### src/rtl/execute_md.sv
// execute_md: EXECUTE pipeline stage.
//   Holds the E pipeline register and the rs1/rs2 forwarding muxes, runs a
//   single-cycle ALU, and runs a multi-cycle RV32M multiply/divide unit.
//   Optional feature macro: EXECUTE_MD_DIV_EN. When it is defined, the
//   restoring divider is built. When it is undefined, DIV/DIVU/REM/REMU
//   complete in one cycle with result 0.
//
// Handshake: busy_e is the stage's "not ready". While busy_e is high, the E
// register holds its instruction and valid_e, rd_write_e and mem_write_e are
// forced low, so memory sees a bubble. The cycle busy_e is low with valid_e
// high is the single cycle that the downstream stage accepts the result
// (stall_e can stretch that cycle).
//
// ALU op codes: 0 ADD, 1 SUB, 2 SLL, 3 SLT, 4 SLTU, 5 XOR, 6 SRL, 7 SRA,
//   8 OR, 9 AND, 10 pass operand B, others 0.
module execute_md #(
    parameter int XLEN       = 32,
    parameter int MUL_CYCLES = 3
) (
    input  logic            clk,
    input  logic            rst_n,
    input  logic            valid_d,
    input  logic            rd_write_d,
    input  logic [1:0]      rd_write_src_d,
    input  logic            mem_write_d,
    input  logic [3:0]      alu_op_d,
    input  logic            md_d,
    input  logic [2:0]      md_op_d,
    input  logic            src_a_sel_d,
    input  logic            src_b_sel_d,
    input  logic [4:0]      rd_d,
    input  logic [4:0]      rs1_d,
    input  logic [4:0]      rs2_d,
    input  logic [XLEN-1:0] imm_d,
    input  logic [XLEN-1:0] pc_d,
    input  logic [XLEN-1:0] rs1_data_d,
    input  logic [XLEN-1:0] rs2_data_d,
    input  logic [XLEN-1:0] alu_res_m,
    input  logic [XLEN-1:0] rd_data_w,
    input  logic            stall_e,
    input  logic            flush_e,
    input  logic [1:0]      fwd_rs1_e,
    input  logic [1:0]      fwd_rs2_e,
    output logic            valid_e,
    output logic            rd_write_e,
    output logic [1:0]      rd_write_src_e,
    output logic            mem_write_e,
    output logic [4:0]      rd_e,
    output logic [4:0]      rs1_e,
    output logic [4:0]      rs2_e,
    output logic [XLEN-1:0] pc_e,
    output logic [XLEN-1:0] res_e,
    output logic [XLEN-1:0] mem_data_e,
    output logic            busy_e,
    output logic [1:0]      md_state_e
);

    localparam int SHW = $clog2(XLEN);

`ifdef EXECUTE_MD_DIV_EN
    localparam logic DIV_EN = 1'b1;
`else
    localparam logic DIV_EN = 1'b0;
`endif

    typedef enum logic [1:0] {
        ST_IDLE = 2'd0,
        ST_MUL  = 2'd1,
        ST_DIV  = 2'd2,
        ST_DONE = 2'd3
    } md_state_t;

    md_state_t state, state_n;

    // E pipeline register contents
    logic            valid_q, rd_write_q, mem_write_q, md_q;
    logic            src_a_sel_q, src_b_sel_q;
    logic [1:0]      rd_write_src_q;
    logic [3:0]      alu_op_q;
    logic [2:0]      md_op_q;
    logic [4:0]      rd_q, rs1_q, rs2_q;
    logic [XLEN-1:0] imm_q, pc_q, rs1_data_q, rs2_data_q;

    // Datapath signals
    logic [XLEN-1:0] fwd_a, fwd_b, alu_a, alu_b, alu_res;
    logic [SHW-1:0]  shamt;

    // Mul/div operands latched at start, so forward sources may change while busy
    logic [XLEN-1:0]   op_a, op_b;
    logic [2:0]        op_code;
    logic [15:0]       cnt;
    logic              a_sgn, b_sgn;
    logic [2*XLEN-1:0] mul_a_x, mul_b_x, mul_full;
    logic [XLEN-1:0]   mul_res, div_res, md_res;

    // E register: flush clears it and beats stall; stall or busy holds it
    always_ff @(posedge clk or negedge rst_n) begin
        if (!rst_n) begin
            valid_q        <= 1'b0;
            rd_write_q     <= 1'b0;
            rd_write_src_q <= 2'b00;
            mem_write_q    <= 1'b0;
            alu_op_q       <= 4'd0;
            md_q           <= 1'b0;
            md_op_q        <= 3'd0;
            src_a_sel_q    <= 1'b0;
            src_b_sel_q    <= 1'b0;
            rd_q           <= 5'd0;
            rs1_q          <= 5'd0;
            rs2_q          <= 5'd0;
            imm_q          <= '0;
            pc_q           <= '0;
            rs1_data_q     <= '0;
            rs2_data_q     <= '0;
        end else if (flush_e) begin
            valid_q        <= 1'b0;
            rd_write_q     <= 1'b0;
            rd_write_src_q <= 2'b00;
            mem_write_q    <= 1'b0;
            alu_op_q       <= 4'd0;
            md_q           <= 1'b0;
            md_op_q        <= 3'd0;
            src_a_sel_q    <= 1'b0;
            src_b_sel_q    <= 1'b0;
            rd_q           <= 5'd0;
            rs1_q          <= 5'd0;
            rs2_q          <= 5'd0;
            imm_q          <= '0;
            pc_q           <= '0;
            rs1_data_q     <= '0;
            rs2_data_q     <= '0;
        end else if (!stall_e && !busy_e) begin
            valid_q        <= valid_d;
            rd_write_q     <= rd_write_d;
            rd_write_src_q <= rd_write_src_d;
            mem_write_q    <= mem_write_d;
            alu_op_q       <= alu_op_d;
            md_q           <= md_d;
            md_op_q        <= md_op_d;
            src_a_sel_q    <= src_a_sel_d;
            src_b_sel_q    <= src_b_sel_d;
            rd_q           <= rd_d;
            rs1_q          <= rs1_d;
            rs2_q          <= rs2_d;
            imm_q          <= imm_d;
            pc_q           <= pc_d;
            rs1_data_q     <= rs1_data_d;
            rs2_data_q     <= rs2_data_d;
        end
    end

    // Forwarding muxes and ALU operand selection
    always_comb begin
        case (fwd_rs1_e)
            2'b01:   fwd_a = rd_data_w;
            2'b10:   fwd_a = alu_res_m;
            default: fwd_a = rs1_data_q;
        endcase
        case (fwd_rs2_e)
            2'b01:   fwd_b = rd_data_w;
            2'b10:   fwd_b = alu_res_m;
            default: fwd_b = rs2_data_q;
        endcase
        alu_a = src_a_sel_q ? pc_q : fwd_a;
        alu_b = src_b_sel_q ? imm_q : fwd_b;
        shamt = alu_b[SHW-1:0];
    end

    // Single-cycle ALU
    always_comb begin
        alu_res = '0;
        case (alu_op_q)
            4'd0:    alu_res = alu_a + alu_b;
            4'd1:    alu_res = alu_a - alu_b;
            4'd2:    alu_res = alu_a << shamt;
            4'd3:    alu_res = {{(XLEN-1){1'b0}}, ($signed(alu_a) < $signed(alu_b))};
            4'd4:    alu_res = {{(XLEN-1){1'b0}}, (alu_a < alu_b)};
            4'd5:    alu_res = alu_a ^ alu_b;
            4'd6:    alu_res = alu_a >> shamt;
            4'd7:    alu_res = XLEN'($signed(alu_a) >>> shamt);
            4'd8:    alu_res = alu_a | alu_b;
            4'd9:    alu_res = alu_a & alu_b;
            4'd10:   alu_res = alu_b;
            default: alu_res = '0;
        endcase
    end

    // Mul/div FSM next state and busy; a start raises busy in the same cycle
    always_comb begin
        state_n = state;
        busy_e  = 1'b0;
        case (state)
            ST_IDLE: begin
                if (valid_q && md_q && (!md_op_q[2] || DIV_EN)) begin
                    busy_e = 1'b1;
                    if (flush_e)
                        state_n = ST_IDLE;
                    else if (md_op_q[2])
                        state_n = ST_DIV;
                    else if (MUL_CYCLES > 1)
                        state_n = ST_MUL;
                    else
                        state_n = ST_DONE;
                end
            end
            ST_MUL: begin
                busy_e = 1'b1;
                if (flush_e)
                    state_n = ST_IDLE;
                else if (cnt == 16'(MUL_CYCLES - 2))
                    state_n = ST_DONE;
            end
            ST_DIV: begin
                busy_e = 1'b1;
                if (flush_e)
                    state_n = ST_IDLE;
                else if (cnt == 16'(XLEN - 1))
                    state_n = ST_DONE;
            end
            ST_DONE: begin
                if (flush_e || !stall_e)
                    state_n = ST_IDLE;
            end
            default: state_n = ST_IDLE;
        endcase
    end

    // FSM state, cycle counter, and operand latch taken while idle
    always_ff @(posedge clk or negedge rst_n) begin
        if (!rst_n) begin
            state   <= ST_IDLE;
            cnt     <= 16'd0;
            op_a    <= '0;
            op_b    <= '0;
            op_code <= 3'd0;
        end else begin
            state <= state_n;
            if (state == ST_IDLE) begin
                cnt     <= 16'd0;
                op_a    <= fwd_a;
                op_b    <= fwd_b;
                op_code <= md_op_q;
            end else if (state == ST_MUL || state == ST_DIV) begin
                cnt <= cnt + 16'd1;
            end
        end
    end

    // Multiplier: sign-extend to 2*XLEN, so one unsigned product covers every signedness
    always_comb begin
        a_sgn    = (op_code[1:0] == 2'b01) || (op_code[1:0] == 2'b10);
        b_sgn    = (op_code[1:0] == 2'b01);
        mul_a_x  = {{XLEN{a_sgn & op_a[XLEN-1]}}, op_a};
        mul_b_x  = {{XLEN{b_sgn & op_b[XLEN-1]}}, op_b};
        mul_full = mul_a_x * mul_b_x;
        mul_res  = (op_code[1:0] == 2'b00) ? mul_full[XLEN-1:0] : mul_full[2*XLEN-1:XLEN];
    end

`ifdef EXECUTE_MD_DIV_EN
    logic [XLEN-1:0] div_q, div_r, div_d, abs_a, abs_b, q_fix, r_fix;
    logic [XLEN:0]   div_shift, div_diff;
    logic            div_sgn_d, q_neg, r_neg, div_zero;

    // Divider magnitudes, one restoring step, and the final sign fix
    always_comb begin
        div_sgn_d = ~md_op_q[0];
        abs_a     = (div_sgn_d && fwd_a[XLEN-1]) ? -fwd_a : fwd_a;
        abs_b     = (div_sgn_d && fwd_b[XLEN-1]) ? -fwd_b : fwd_b;
        div_shift = {div_r, div_q[XLEN-1]};
        div_diff  = div_shift - {1'b0, div_d};
        q_neg     = ~op_code[0] & (op_a[XLEN-1] ^ op_b[XLEN-1]);
        r_neg     = ~op_code[0] & op_a[XLEN-1];
        div_zero  = (op_b == '0);
        q_fix     = q_neg ? -div_q : div_q;
        r_fix     = r_neg ? -div_r : div_r;
        if (op_code[1])
            div_res = div_zero ? op_a : r_fix;
        else
            div_res = div_zero ? '1 : q_fix;
    end

    // Restoring divide: quotient bits shift in as dividend bits shift out
    always_ff @(posedge clk or negedge rst_n) begin
        if (!rst_n) begin
            div_q <= '0;
            div_r <= '0;
            div_d <= '0;
        end else if (state == ST_IDLE) begin
            div_q <= abs_a;
            div_r <= '0;
            div_d <= abs_b;
        end else if (state == ST_DIV) begin
            if (!div_diff[XLEN]) begin
                div_r <= div_diff[XLEN-1:0];
                div_q <= {div_q[XLEN-2:0], 1'b1};
            end else begin
                div_r <= div_shift[XLEN-1:0];
                div_q <= {div_q[XLEN-2:0], 1'b0};
            end
        end
    end
`else
    assign div_res = '0;
`endif

    // Output selection: bubbles read as zero, md results only once DONE
    always_comb begin
        md_res     = op_code[2] ? div_res : mul_res;
        res_e      = '0;
        mem_data_e = '0;
        if (valid_q) begin
            mem_data_e = fwd_b;
            if (!md_q)
                res_e = alu_res;
            else if (state == ST_DONE)
                res_e = md_res;
        end
    end

    assign valid_e        = valid_q & ~busy_e;
    assign rd_write_e     = rd_write_q & valid_e;
    assign mem_write_e    = mem_write_q & valid_e;
    assign rd_write_src_e = rd_write_src_q;
    assign rd_e           = rd_q;
    assign rs1_e          = rs1_q;
    assign rs2_e          = rs2_q;
    assign pc_e           = pc_q;
    assign md_state_e     = state;

endmodule

### config.mk
export PLATFORM = ihp-sg13g2
export DESIGN_NAME = execute_md
export DESIGN_NICKNAME = d
export VERILOG_FILES = /design/src/rtl/execute_md.sv
export SDC_FILE = /design/constraint.sdc
export NUM_CORES = 2
export LEC_CHECK = 0
export BUFFER_PORTS_ARGS = -buffer_cell sg13g2_buf_2
export CAP_MARGIN = 20
export CORE_MARGIN = 25
export CORE_UTILIZATION = 55
export DETAILED_ROUTE_END_ITERATION = 6
export PLACE_DENSITY = 0.75
export SLEW_MARGIN = 20
export SYNTH_ARGS = -nofsm -noshare
export SYNTH_HDL_FRONTEND = slang
export SYNTH_SLANG_ARGS = --single-unit
### constraint.sdc
create_clock -name clk -period 6.7 [get_ports clk]
set_input_delay 0.67 -clock clk [delete_from_list [all_inputs] [get_ports clk]]
set_output_delay 0.67 -clock clk [all_outputs]
set_load 0.005 [all_outputs]
==> results by group <==
Hold path
  – Worst Hold Depth: 2
  – Worst Hold Path EP: rd_write_q
  – Hold Crit Start: rd_write_q
  – HP Class: register to register

STA
  – Worst setup margin: -0.565 ns
  – Max_slew headroom: between 60% and 70%
  – Max Clock Skew: between 0.015 and 0.02 ns
  – Count of final hold-check violations: 0
  – Number of max-fanout violations in the final report: 0
  – Period utilization: 108%
  – Fmax: between 100 and 150 MHz
  – Final setup fails: 22
  – Slew @ Worst Pin: ~0.95 ns
  – Minimum clock period: approximately 7.3 ns
  – Unrepaired setup endpoints after global routing: true
  – Setup TNS: -6.20 ns
  – Pins Over Slew Limit: 0

Route
  – DRT antenna net count: 0
  – Routed wl Metal3: 193000 um
  – Vias/cell: roughly 7
  – Wire length on Metal2: between 150000 and 200000 um
  – Detailed-route wire length: roughly 450000 um
  – DRT Pass-1 Iters: 5
  – Post-DR wirelength/cell: around 31 um
  – Residual DRC: 0
  – Max Used Layer: Metal5
  – Detailed-route via count: 100346
  – DR WL Metal4: roughly 66000 um
  – DR iter-0 viols: about 11000

Yosys
  – Area contributors post-synth: xnor2_1 17%, nand2_1 10%, o21ai_1 9.4%
  – Synthesis Warnings: 1
  – Avg Cell Area, Syn: approximately 11 um2
  – Syn Nets: 13510
  – Sequential-to-total area share from yosys stat: 8.16%
  – Yosys top cell area share: approximately 17%
  – Netlist cell types: 41
  – Post-synth top area cell: xnor2_1
  – Cell count after synthesis: 13280
  – Syn Std Cell Area: about 150000 um2
  – #FFs+latches synth: approximately 240

Clocking
  – CTS Root Cell: buf_16
  – Max clock buf depth: 3
  – H-tree Lvls: 3
  – Clock-pin slew on the worst setup and hold paths: about 0.03 ns
  – Num CTS Buffers: 40
  – Cts hold-fix bufs: 0
  – Clock Latency Late Sink: approximately 0.28 ns
  – CTS tree: built
  – Sink Count: ~240

Setup path
  – Length in cells of the worst reg-to-reg path: 16
  – R2R setup slack: ~3.4 ns
  – Critical path's top delay family: compound AO/OA/AOI/OAI gates
  – Worst EP required: between 6 and 7 ns
  – Crit path top cell by count: o21ai_1
  – R2R Path Start: md_state_e[0]
  – Critical path type: register to output port
  – CP Launch Type: register
  – Critical Path AT: between 6 and 7 ns
  – Slowest Stage Delay on Critical Path: roughly 0.27 ns
  – Buf+Inv Stages, Crit Path: 13
  – Critical path's slowest cell: dfrbpq_1
  – Critical path capture point type: output port
  – Reg-to-reg critical path endpoint: rs1_data_q[1]
  – Crit-path max FO: 8

GRT
  – Gr ovfl total: 0
  – Vias in the first global route: between 80000 and 90000
  – Antenna violations before repair: 1
  – Largest net degree at the start of global routing: 9
  – Total track usage: between 15 and 20%
  – Global-route wire length before repair: between 600000 and 700000 um

Place
  – DP Wirelength: ~380000 um
  – Routability cong.: about 0.67
  – Placement Setup Slack: -0.747 ns
  – Cell Area, Placed: 149000 um2
  – Number of port buffers: around 350
  – Placed cell count: 14137

Floorplan
  – Area of the core: 263000 um2
  – Die width: 565 um
  – # Taps: 0
  – Initial core utilization: between 50% and 60%
  – Row count: 135
  – Die area: roughly 320000 um2
  – Die height: 565 um
  – IO Pins: ~350

Cells and area
  – Fillers: 14943
  – Post-Layout Inst Area: 157000 um2
  – Fin cells: approximately 15000
  – Share of cells above drive strength 1: under 10%
  – Number of diodes: 0
  – Most common cell after layout, fill and taps aside: buf_1
  – Layout Nets: approximately 15000
  – Most frequent cells in the layout: 2145 x buf_1, 2047 x nand2_1, 1739 x xnor2_1
  – Layout area overhead: 7.37%

Outcome
  – Status: finished with violations
  – Violated checks: negative setup slack

Flow run
  – Max_cap viols: 0
sequential cells by signal, summed over array words and instances (netlist names), 2 cells and up:
register        cells
imm_q              32
op_a               32
op_b               32
pc_e               32
rs1_data_q         32
rs2_data_q         32
cnt                16
rd_e                5
rs1_e               5
rs2_e               5
alu_op_q            4
md_op_q             3
op_code             3
md_state_e          2
rd_write_src_e      2
final cells by class:
type | instances | area, um2 | area share, %
clock inverters | 3 | 20.0 | 0.0127
flip-flops and latches | 243 | 11900 | 7.62
inverters | 268 | 1470 | 0.940
clock buffers | 41 | 1860 | 1.19
repair buffers | 3067 | 26600 | 16.9
multi-input cells | 11055 | 115000 | 73.3
through the flow:
stage / util [%] / hold slack [ns]
2_1_floorplan: - / 0.261
3_3_place_gp: 56.8 / 0.270
3_5_place_dp: 56.8 / 0.276
4_1_cts: 58.9 / 0.283
5_1_grt: 59.7 / 0.292
6_report: 59.7 / 0.280
Yosys cell counts (all sizes together):
master	n
nand2b	409
dlygate4sd2	1
xnor2	1739
nor2b	144
a21oi	913
buf	1713
a221oi	156
and4	37
xor2	531
a22oi	335
or2	233
o21ai	1505
dfrbpq	243
a21o	347
or4	18
and2	396
mux4	1
nand2	2101
or3	101
nor4	45
inv	268
mux2	243
and3	88
nand3	309
nand3b	42
nor2	853
nand4	295
nor3	214
worst max-delay path by stage:
stage,from,endpoint,slack [ns],cells after the start
detailed placement,op_b[5],res_e[23],-0.75,43
finish,op_a[15],res_e[23],-0.56,45
global placement,op_b[5],res_e[31],-0.72,43
floorplan,op_b[4],res_e[31],1.20,43
CTS,op_a[3],res_e[29],-0.29,44
global route,op_b[3],res_e[29],-0.95,47
kinds of logic (layout without fill, tap and decap cells):
logic type | count (synthesis) | count (layout) | share of synthesized area, %
simple gates | 5285 | 5285 | 30.5
compound gates | 3256 | 3256 | 22.1
mux | 244 | 244 | 3.05
xor+xnor | 2270 | 2270 | 22.6
buf+inv | 1982 | 3379 | 13.6
flops | 243 | 243 | 8.16
worst register-to-register path, delay by kind of cell, from the launching register on:
kind / cells / stage delay [ns]
AO/OA/AOI/OAI: 2 / 0.35
AND/OR/NAND/NOR: 4 / 0.72
flip-flops: 1 / 0.21
buffers and inverters: 10 / 1.94
what timing repair did:
action                                  4_1_cts  5_1_grt
pin swaps                                   250      239
setup buffers                               368      160
endpoints found under the setup margin       32       32
resized for setup                           174      184
gates cloned                                  0        0
routing by layer:
layer	global-route usage, %	up-vias
Metal5	0.562	-
Metal4	3.98	478
Metal3	27.1	7886
Metal2	38.1	45124
Metal1	-	46858
Power is not shown: default switching activity piles up to over one toggle a cycle in this logic, so the estimate is an artifact.
